$ cat src/rtl/fnv_hash_ctrl.sv
// FNV-1a 32-bit hash sequencer: accepts one byte per handshake and multiplies by
// FNV_PRIME through a six-step shift-add sequence instead of a 32x32 multiplier.
module fnv_hash_ctrl #(
    parameter logic [31:0] OFFSET_BASIS = 32'h811C9DC5,
    parameter int unsigned CNT_W        = 16
) (
    input  logic             clk,
    input  logic             rst_n,
    input  logic             init,
    input  logic [7:0]       in_data,
    input  logic             in_valid,
    output logic             in_ready,
    output logic             busy,
    output logic             done,
    output logic [31:0]      hash_out,
    output logic [CNT_W-1:0] byte_count
);

    typedef enum logic [0:0] {StIdle, StMul} state_e;

    state_e           state_q, state_d;
    logic [31:0]      hash_q, hash_d;
    logic [31:0]      acc_q, acc_d;
    logic [31:0]      x_q, x_d;
    logic [2:0]       step_q, step_d;
    logic [CNT_W-1:0] cnt_q, cnt_d;
    logic             done_q, done_d;
    logic [31:0]      term;

    // FNV_PRIME = 2^24 + 2^8 + 2^7 + 2^4 + 2^1 + 2^0, one term per step
    always_comb begin
        unique case (step_q)
            3'd0:    term = x_q << 24;
            3'd1:    term = x_q << 8;
            3'd2:    term = x_q << 7;
            3'd3:    term = x_q << 4;
            3'd4:    term = x_q << 1;
            default: term = x_q;
        endcase
    end

    always_comb begin
        state_d  = state_q;
        hash_d   = hash_q;
        acc_d    = acc_q;
        x_d      = x_q;
        step_d   = step_q;
        cnt_d    = cnt_q;
        done_d   = 1'b0;
        busy     = (state_q == StMul);
        in_ready = (state_q == StIdle) && !init;

        if (init) begin
            hash_d  = OFFSET_BASIS;
            cnt_d   = '0;
            step_d  = 3'd0;
            state_d = StIdle;
        end else begin
            unique case (state_q)
                StIdle: begin
                    if (in_valid) begin
                        x_d     = hash_q ^ {24'h0, in_data};
                        acc_d   = 32'h0;
                        step_d  = 3'd0;
                        state_d = StMul;
                    end
                end
                default: begin
                    acc_d  = acc_q + term;
                    step_d = step_q + 3'd1;
                    if (step_q == 3'd5) begin
                        hash_d  = acc_q + term;
                        cnt_d   = (&cnt_q) ? cnt_q : cnt_q + 1'b1;
                        done_d  = 1'b1;
                        step_d  = 3'd0;
                        state_d = StIdle;
                    end
                end
            endcase
        end
    end

    always_ff @(posedge clk or negedge rst_n) begin
        if (!rst_n) begin
            state_q <= StIdle;
            hash_q  <= OFFSET_BASIS;
            acc_q   <= 32'h0;
            x_q     <= 32'h0;
            step_q  <= 3'd0;
            cnt_q   <= '0;
            done_q  <= 1'b0;
        end else begin
            state_q <= state_d;
            hash_q  <= hash_d;
            acc_q   <= acc_d;
            x_q     <= x_d;
            step_q  <= step_d;
            cnt_q   <= cnt_d;
            done_q  <= done_d;
        end
    end

    assign done       = done_q;
    assign hash_out   = hash_q;
    assign byte_count = cnt_q;

endmodule

$ cat config.mk
export PLATFORM = ihp-sg13g2
export DESIGN_NAME = fnv_hash_ctrl
export DESIGN_NICKNAME = d
export VERILOG_FILES = /design/src/rtl/fnv_hash_ctrl.sv
export SDC_FILE = /design/constraint.sdc
export NUM_CORES = 1
export LEC_CHECK = 0
export BUFFER_PORTS_ARGS = -buffer_cell sg13g2_buf_2
export CAP_MARGIN = 10
export CELL_PAD_IN_SITES_DETAIL_PLACEMENT = 1
export CELL_PAD_IN_SITES_GLOBAL_PLACEMENT = 1
export CORE_MARGIN = 20
export CORE_UTILIZATION = 52
export DETAILED_ROUTE_END_ITERATION = 8
export GPL_ROUTABILITY_DRIVEN = 0
export MAX_ROUTING_LAYER = Metal4
export PLACE_DENSITY = 0.95
export REMOVE_ABC_BUFFERS = 1
export SETUP_SLACK_MARGIN = 0.05
export SYNTH_ARGS = -nofsm -noshare
export SYNTH_HDL_FRONTEND = slang
export SYNTH_SLANG_ARGS = --single-unit
export TNS_END_PERCENT = 100
$ cat constraint.sdc
create_clock -name clk -period 5.8 [get_ports clk]
set_input_delay 0.87 -clock clk [delete_from_list [all_inputs] [get_ports clk]]
set_output_delay 0.87 -clock clk [all_outputs]
set_load 0.01 [all_outputs]
## Word-level counts from Yosys, hierarchy flattened

Index checks and enable logic that the tools add are counted.

| storage, ports and cells | value |
|---|---|
| flip-flop bits (word level) | 117 |
| input port bits | 12 |
| word-level logic and storage cells | 52 |

| cells by class | value |
|---|---|
| add/subtract/negate cells | 3 |
| eq/ne operators | 6 |
| multiplexer cells | 21 |
| bitwise logic cells | 3 |
| reductions and logical operators | 12 |

Operators with widths:

| cell | count |
|---|---|
| 32-bit two-way mux | 5 |
| 32-bit case mux with 5 select lines | 1 |
| 16-bit two-way mux | 4 |
| 32-bit adder | 1 |
| 32-bit by 8-bit XOR with 32-bit output | 1 |
| 16-bit by 1-bit adder with 16-bit output, second input constant | 1 |
| 16-bit AND reduction | 1 |
| 3-bit two-way mux | 4 |
| 1-bit two-way mux | 7 |
| 3-bit by 2-bit == test with 1-bit output, second input constant | 2 |
| 3-bit == test, second input constant | 2 |
| 3-bit AND reduction | 2 |
| 2-bit nonzero test | 3 |
| 2-bit AND reduction | 2 |
| 3-bit by 1-bit adder with 3-bit output, second input constant | 1 |
| 3-bit by 1-bit == test with 1-bit output, second input constant | 1 |
| 3-bit logical NOT | 1 |
| 3-bit nonzero test | 1 |
| 2-bit != test, second input constant | 1 |
| 1-bit NOT | 2 |
| 1-bit logical AND | 1 |
| 1-bit logical NOT | 1 |

## Logic depth before layout (Yosys ltp)

Gate-level depths: netlist of the first run.

| depth | value |
|---|---|
| word-level depth | 6 |
| gate-level depth with buffers | 19 |

## Worst setup path after synthesis of the first run

OpenSTA, ideal clock, no wires.

| path | value |
|---|---|
| path kind | register to register |
| start | register step_q[1] |
| end | register acc_q[28] |
| setup time | 117 ps |
| arrival time | 2,108 ps |
| path slack | 3,575 ps |
| stages on the path, launching flop included | 18 |
| path buffers | 4 |
| period minus slack after synthesis | 2,225 ps |
| cell sequence | dfrbpq_1 -> buf_16 -> nor2_2 -> buf_8 -> buf_8 -> a22oi_1 -> a221oi_1 -> or3_1 -> a221oi_1 -> nand2b_1 -> a221oi_1 -> a21o_1 -> and3_1 -> buf_2 -> a21oi_1 -> xor2_1 -> o21ai_1 -> a21o_1 |

| on the way | value |
|---|---|
| cells in the longest elaborated chain, start to end | 4 |

RTL lines:

| element | line | source |
|---|---|---|
| from (decl) | 25 | `logic [2:0] step_q, step_d;` |
| from (signal assigned) | 97 | `step_q <= step_d;` |
| 3-bit == test, or another cell as far along | 32 | `unique case (step_q)` |
| 32-bit case mux with 5 select lines * | 32 |  |
| 32-bit adder * | 69 | `acc_d = acc_q + term;` |
| 32-bit two-way mux * | 59 | `unique case (state_q)` |
| to (signal assigned) | 87 | `acc_q <= 32'h0;` |
| to (signal assigned) | 95 | `acc_q <= acc_d;` |
| to (decl) | 23 | `logic [31:0] acc_q, acc_d;` |

Every way passes the cells marked *; elsewhere a longest branch is shown, timed or not.
A chain may end at the register's enable or synchronous reset.

## Worst setup path after layout of the first run

| path | value |
|---|---|
| start | register step_q[1] |
| end | register acc_q[31] |

The elaborated chain is that of the path after synthesis.

==> results of run 1 <==
==> power by group through the flow <==
| stage | clock network, mW | logic (mW) | registers (mW) |
|---|---|---|---|
| finish | 1.16 | 0.289 | 1.21 |
| global route | 1.20 | 0.316 | 1.21 |
| CTS | 1.16 | 0.283 | 1.21 |
| detailed placement | 0 | 0.276 | 1.21 |
| global placement | 0 | 0.262 | 1.21 |
| floorplan | 0 | 0.188 | 1.20 |
==> cells in the final DEF (no fill, tap or decap), types with 30 or more instances in the layout <==
| master | instances |
|---|---|
| nand2_1 | 130 |
| dfrbpq_1 | 117 |
| o21ai_1 | 112 |
| buf_1 | 100 |
| nor2_1 | 80 |
| inv_1 | 66 |
| a21oi_1 | 62 |
| buf_2 | 62 |
| xnor2_1 | 49 |
| mux2_1 | 45 |
| a21o_1 | 45 |
| a22oi_1 | 42 |
| nand3_1 | 42 |
| buf_8 | 33 |
| and2_1 | 30 |
==> logic make-up (layout without fill, tap and decap cells) <==
kind of cell / Yosys count / count (layout) / synth area share (%)
mux: 48 / 48 / 5.931
flops: 117 / 117 / 36.52
simple gates: 424 / 424 / 23.55
compound gates: 288 / 288 / 19.10
buf+inv: 166 / 279 / 8.335
xor+xnor: 71 / 71 / 6.566
==> routing by layer <==
layer,up-vias,part of all wire (%)
Metal3,342,40
Metal5,-,0
Metal1,4143,-
Metal4,0,5.7
Metal2,4197,54
==> cells in the mapped netlist <==
cell      count
nor3_1       25
nand2_1     130
dfrbpq_1    117
nand2b_1     20
xor2_1       22
nand3b_1     25
nand3_1      42
buf_2        20
buf_8         5
nand4_1      12
nor2b_2       1
inv_4         1
and3_1        6
buf_16        1
mux2_1       45
a21o_1       45
a22oi_1      42
nor2_1       80
o21ai_1     112
a221oi_1     25
buf_1        77
inv_1        55
or3_1        11
mux4_1        3
and4_1        4
nor2b_1      22
a21oi_2       2
nor4_2        1
nand2_2       1
nor2_2        2
or2_1         8
buf_4         6
xnor2_1      49
nor4_1        3
a21oi_1      62
inv_2         1
nor3_2        1
and2_1       30
==> worst max-delay path by stage <==
stage,endpoint,start,slack [ps]
after floorplan,acc_q[28]$_DFFE_PN0P_,step_q[0]$_DFFE_PN0P_,2680
after global placement,acc_q[28]$_DFFE_PN0P_,step_q[1]$_DFFE_PN0P_,2890
after detailed placement,acc_q[28]$_DFFE_PN0P_,step_q[1]$_DFFE_PN0P_,2640
after CTS,acc_q[31]$_DFFE_PN0P_,step_q[1]$_DFFE_PN0P_,2610
after global routing,acc_q[31]$_DFFE_PN0P_,step_q[1]$_DFFE_PN0P_,2280
final,acc_q[31]$_DFFE_PN0P_,step_q[1]$_DFFE_PN0P_,2500
==> layout make-up <==
class / instances / area (um^2)
Sequential cell: 117 / 5732
Timing Repair Buffer: 162 / 1288
Multi-Input combinational cell: 831 / 8657
Fill cell: 2055 / 11920
Clock inverter: 11 / 59.88
Inverter: 57 / 317.5
Clock buffer: 49 / 1504
==> flip-flops by register name, indices dropped and copies added (netlist names) <==
signal	count
byte_count	16
acc_q	32
hash_out	32
busy	1
x_q	32
step_q	3
done	1
==> worst max-delay path, stage by stage (launching register included) <==
cell,delay (ps)
dfrbpq_1,240
buf_1,180
buf_1,200
buf_1,200
buf_1,200
mux2_1,190
a22oi_1,130
nand3b_1,200
and2_1,130
and3_1,90
a221oi_1,280
nand4_1,190
o21ai_1,210
nand4_1,160
nand3_1,160
a21o_1,110
nand4_1,150
a21o_1,160
==> through the flow <==
| step | std cells | util, % | hold WS [ps] |
|---|---|---|---|
| after floorplan | 1005 | - | 257.9 |
| after global placement | 1167 | 54.26 | 267.4 |
| after detailed placement | 1167 | 54.26 | 274.0 |
| after CTS | 1227 | 59.57 | 282.8 |
| after global routing | 1227 | 59.57 | 310.8 |
| final | 1227 | 59.57 | 284.4 |
==> results.json, run 1 <==
{
  "outcome": "finished with violations",
  "violations": "max-fanout violations",
  "vias": 8682,
  "drt_iter0_drc": 495,
  "setup_viol": 0,
  "num_rows": 45,
  "dieArea_um2": 45680,
  "p_int_mw": 2.087,
  "reg2reg_to": "acc_q[31]$_DFFE_PN0P_",
  "setup_tns_ps": 0,
  "r2r_slack_ps": 2500,
  "io_buffers": 62,
  "cp-end-kind": "register",
  "wl_metal3_um": 15740,
  "top_usage_layer": "Metal2",
  "cp_data_arrival_time_ps": 3550,
  "period_minus_slack_ps": 3304,
  "ys_seq_area_share_pct": 36.52,
  "die_h_um": 213.7,
  "grt_util_metal4_pct": 1.035,
  "start_util_pct": 53.25,
  "critPathRequiredTime_ps": 6050,
  "finalInstanceArea_um2": 17560,
  "hold_viol": 0,
  "synth_area_per_cell_um2": 14.09,
  "drt.antenna.violating_nets": 0,
  "switching_share_pct": 21.30,
  "cts_resized": 0,
  "clockRootBuffer": "buf_8",
  "hold_path.class": "register to register",
  "cap_violations": 0,
  "fin_crit_sh_pct": 56.96,
  "insertion_delay_ps": 370,
  "nets": 1230,
  "criticalPathCategory": "register to register",
  "track_usage_pct": 15.87,
  "power_frac_comb_pct": 10.9,
  "cts_tree": "done",
  "area_growth_pct": 11.86,
  "placed_area_um2": 15990,
  "drv_fanout": 1,
  "ys_types": 38,
  "grt_pass1_vias": 8617,
  "antenna_found_initial": 0,
  "cts_buffers": 49,
  "start_kind": "register",
  "setup_slack_ps": 2496,
  "die_width_um": 213.7,
  "min_from": "hash_out[11]$_DFFE_PN1P_",
  "metal2_usage_pct": 30.28,
  "ir_drop_mv": 3.720,
  "wl_metal2_um": 21210,
  "synth_area_leaders": "dfrbpq_1 (37%), o21ai_1 (6.5%), nand2_1 (6.0%), mux2_1 (5.2%), xnor2_1 (4.5%)",
  "hpwl_um": 28930,
  "cts_sinks": 117,
  "clockPowerShare_pct": 43.6,
  "cts.path.max_buffers": 3,
  "htreeDepth": 5,
  "yosys_warnings": 1,
  "rsz0062_at_grt": "no",
  "power.leakage_nw": 706.2,
  "hold_depth": 1,
  "grt_pass1_wl_um": 60630,
  "p_switching_mw": 0.5651,
  "routed_wl_um": 39210,
  "grt_max_degree": 17,
  "place_ws_ps": 2638,
  "grt_remaining_overflow": 0,
  "synthCells": 1114,
  "avgRoutedWirePerCell_um": 31.95,
  "post-cts-setup-buffers": 0,
  "p_per_area_nw_per_um2": 151.1,
  "reg2reg_from": "step_q[1]$_DFFE_PN0P_",
  "path_clk_slew_ps": 20,
  "n_antenna_cell": 0,
  "tap_cells": 0,
  "wl_metal4_um": 2253,
  "core-area_um2": 29470,
  "worst_pin_slew_ps": 484.2,
  "min_to": "x_q[11]$_DFFE_PN0P_",
  "synth_area_um2": 15700,
  "cts_hold_buf": 0,
  "relSlewSlack_pct": 80.69,
  "first_pass_iters": 4,
  "ios": 63,
  "viasPerCell": 7.076,
  "synth-seq-cells": 117,
  "drive_gt1_share_pct": 9.861,
  "use_metal3_pct": 16.19,
  "yosys.area.top_type": "dfrbpq_1",
  "drc_errors": 0,
  "r2r_cells": 17,
  "path_max_fanout": 8,
  "pwr-share-seq_pct": 45.5,
  "fmax_ghz": 0.3027,
  "finalPower_mw": 2.653,
  "synth_top_area_share_pct": 36.52,
  "clock_skew_ps": 11.54,
  "slew_viol_final": 0
}
Note: power is estimated with default switching activity, not from simulation.
==> run 2: changes to the inputs <==
--- a/config.mk
+++ b/config.mk
@@ -10,11 +10,11 @@
 export CELL_PAD_IN_SITES_DETAIL_PLACEMENT = 1
 export CELL_PAD_IN_SITES_GLOBAL_PLACEMENT = 1
 export CORE_MARGIN = 20
-export CORE_UTILIZATION = 52
+export CORE_UTILIZATION = 49
 export DETAILED_ROUTE_END_ITERATION = 8
 export GPL_ROUTABILITY_DRIVEN = 0
 export MAX_ROUTING_LAYER = Metal4
-export PLACE_DENSITY = 0.95
+export PLACE_DENSITY = 0.9
 export REMOVE_ABC_BUFFERS = 1
 export SETUP_SLACK_MARGIN = 0.05
 export SYNTH_ARGS = -nofsm -noshare
==> constraint.sdc (replaced) <==
create_clock -name clk -period 3.1 [get_ports clk]
set_input_delay 0.465 -clock clk [delete_from_list [all_inputs] [get_ports clk]]
set_output_delay 0.465 -clock clk [all_outputs]
set_load 0.01 [all_outputs]
==> run 2 against run 1 <==
Compared with the run above:
- the flow still finishes with violations (max-fanout violations)
- sequential power grew 87%
- sequential cell count is the same
- cell area grew 0.81%
- critical endpoint unchanged
- largest power group unchanged
- highest routed layer unchanged
==> results.json, run 2 (synthesized netlist as in run 1, its figures left out) <==
{
  "cts_tree": "done",
  "io_buffers": 62,
  "antenna_found_initial": 0,
  "multi_input_area_um2": 8660,
  "wl_metal2_um": 20330,
  "hold_path.class": "register to register",
  "viasPerCell": 6.946,
  "drc_errors": 0,
  "hold_viol": 0,
  "ios": 63,
  "mostFrequentLayoutCell": "nand2_1",
  "tap_cells": 0,
  "ir_drop_mv": 4.741,
  "avgRoutedWirePerCell_um": 31.84,
  "routed_wl_um": 39540,
  "drt.antenna.violating_nets": 0,
  "start_util_pct": 50.56,
  "num_rows": 46,
  "final_util_pct": 57.01,
  "fmax_ghz": 0.3412,
  "grt_pass1_vias": 8729,
  "area_growth_pct": 12.76,
  "p_per_area_nw_per_um2": 282.0,
  "reg2reg_from": "step_q[2]$_DFFE_PN0P_",
  "dp_cells": 1170,
  "cts.path.max_buffers": 3,
  "path_max_fanout": 8,
  "criticalPathCategory": "register to register",
  "cap_violations": 0,
  "drive_gt1_share_pct": 10.87,
  "htreeDepth": 5,
  "drt_iter0_drc": 531,
  "reg2reg_to": "acc_q[31]$_DFFE_PN0P_",
  "crit_path_end": "acc_q[31]$_DFFE_PN0P_",
  "core-area_um2": 31050,
  "start_kind": "register",
  "r2r_cells": 17,
  "insertion_delay_ps": 370,
  "outcome": "finished with violations",
  "cp-end-kind": "register",
  "critPathLaunch": "step_q[2]$_DFFE_PN0P_",
  "drv_fanout": 1,
  "clockRootBuffer": "buf_8",
  "grt_max_degree": 17,
  "cp_data_arrival_time_ps": 3180,
  "finalPower_mw": 4.991,
  "track_usage_pct": 15.06,
  "grt_remaining_overflow": 0,
  "path_clk_slew_ps": 20,
  "critPathRequiredTime_ps": 3340,
  "power.leakage_nw": 802.5,
  "nets": 1245,
  "wl_metal4_um": 2475,
  "cts_hold_buf": 0,
  "setup_viol": 0,
  "die_width_um": 219.0,
  "r2r_slack_ps": 170,
  "slew_viol_final": 0,
  "seq_area_um2": 5732,
  "violations": "max-fanout violations",
  "period_minus_slack_ps": 2931,
  "first_pass_iters": 5,
  "vias": 8627,
  "relSlewSlack_pct": 81.03,
  "place_ws_ps": 270.8,
  "stdcell_count": 1242,
  "min_from": "hash_out[8]$_DFFE_PN1P_",
  "grt_pass1_wl_um": 61190,
  "hpwl_um": 29090,
  "wl_metal3_um": 16740,
  "clock_skew_ps": 7.898,
  "layout.cells.most_common_list": "nand2_1 (130), dfrbpq_1 (117), o21ai_1 (112), buf_1 (102), nor2_1 (80)",
  "cts_sinks": 117,
  "die_h_um": 219.0,
  "n_fill_cell": 2146,
  "n_antenna_cell": 0,
  "setup_slack_ps": 168.8,
  "worst_pin_slew_ps": 475.6,
  "cts_buffers": 49,
  "fin_crit_sh_pct": 94.55,
  "dieArea_um2": 47950
}
run 2: cell count changes in the layout (fill, tap and decap cells not counted):
cell     change
buf_1        +2
nor2b_2      +1
nor2b_1      -1
buf_2       +12
buf_4        +1
run 2: timing repair:
action                     in CTS  in global routing
resized for setup               0                  2
setup buffers                   0                 12
setup endpoints to repair       0                 19
run 2: worst min path at each step:
stage	slack, ps	cells past startpoint	end
final	280	1	x_q[8]$_DFFE_PN0P_
after global routing	280	3	x_q[5]$_DFFE_PN0P_
after CTS	270	3	x_q[5]$_DFFE_PN0P_
after detailed placement	270	1	x_q[8]$_DFFE_PN0P_
after global placement	260	1	x_q[8]$_DFFE_PN0P_
after floorplan	260	1	x_q[8]$_DFFE_PN0P_
run 2: worst max-delay path, cell delays in order (launching register included):
cell      delay (ps)
dfrbpq_1         280
buf_1            190
buf_1            170
buf_1            170
nand3b_1         120
a21oi_1          120
a21o_1           130
o21ai_1          130
and3_1           120
a221oi_1         210
nand4_1          160
o21ai_1          200
nand4_1          180
nand3_1          160
a21o_1           110
nand4_1          100
buf_2            110
a21o_1           130
run 2: where the power goes:
group	total, mW	switching [mW]	internal (mW)
logic	0.560	0.344	0.215
registers	2.26	0.0964	2.16
clock network	2.17	0.635	1.54
total	4.99	1.08	3.91
run 2: through the flow:
| stage | TNS [ps] | hold slack (ps) | cell area, um^2 |
|---|---|---|---|
| after floorplan | -17.42 | 257.9 | 14710 |
| after global placement | 0 | 264.3 | 16040 |
| after detailed placement | 0 | 273.2 | 16040 |
| after CTS | 0 | 271.1 | 17600 |
| after global routing | -49.32 | 283.8 | 17700 |
| final | 0 | 278.4 | 17700 |
run 2: routing by layer:
layer   global-route usage [%]  vias up  part of all wire, %
Metal1                       -     4168                    -
Metal2                   28.09     4118                   51
Metal3                   16.42      341                   42
Metal4                  0.2847        0                  6.3
Metal5                       -        -                    0
run 2: cell type report:
type	count	area share [%]
Multi-Input combinational cell	831	48.93
Sequential cell	117	32.38
Clock buffer	49	8.498
Timing Repair Buffer	177	8.057
Inverter	57	1.794
Clock inverter	11	0.3383
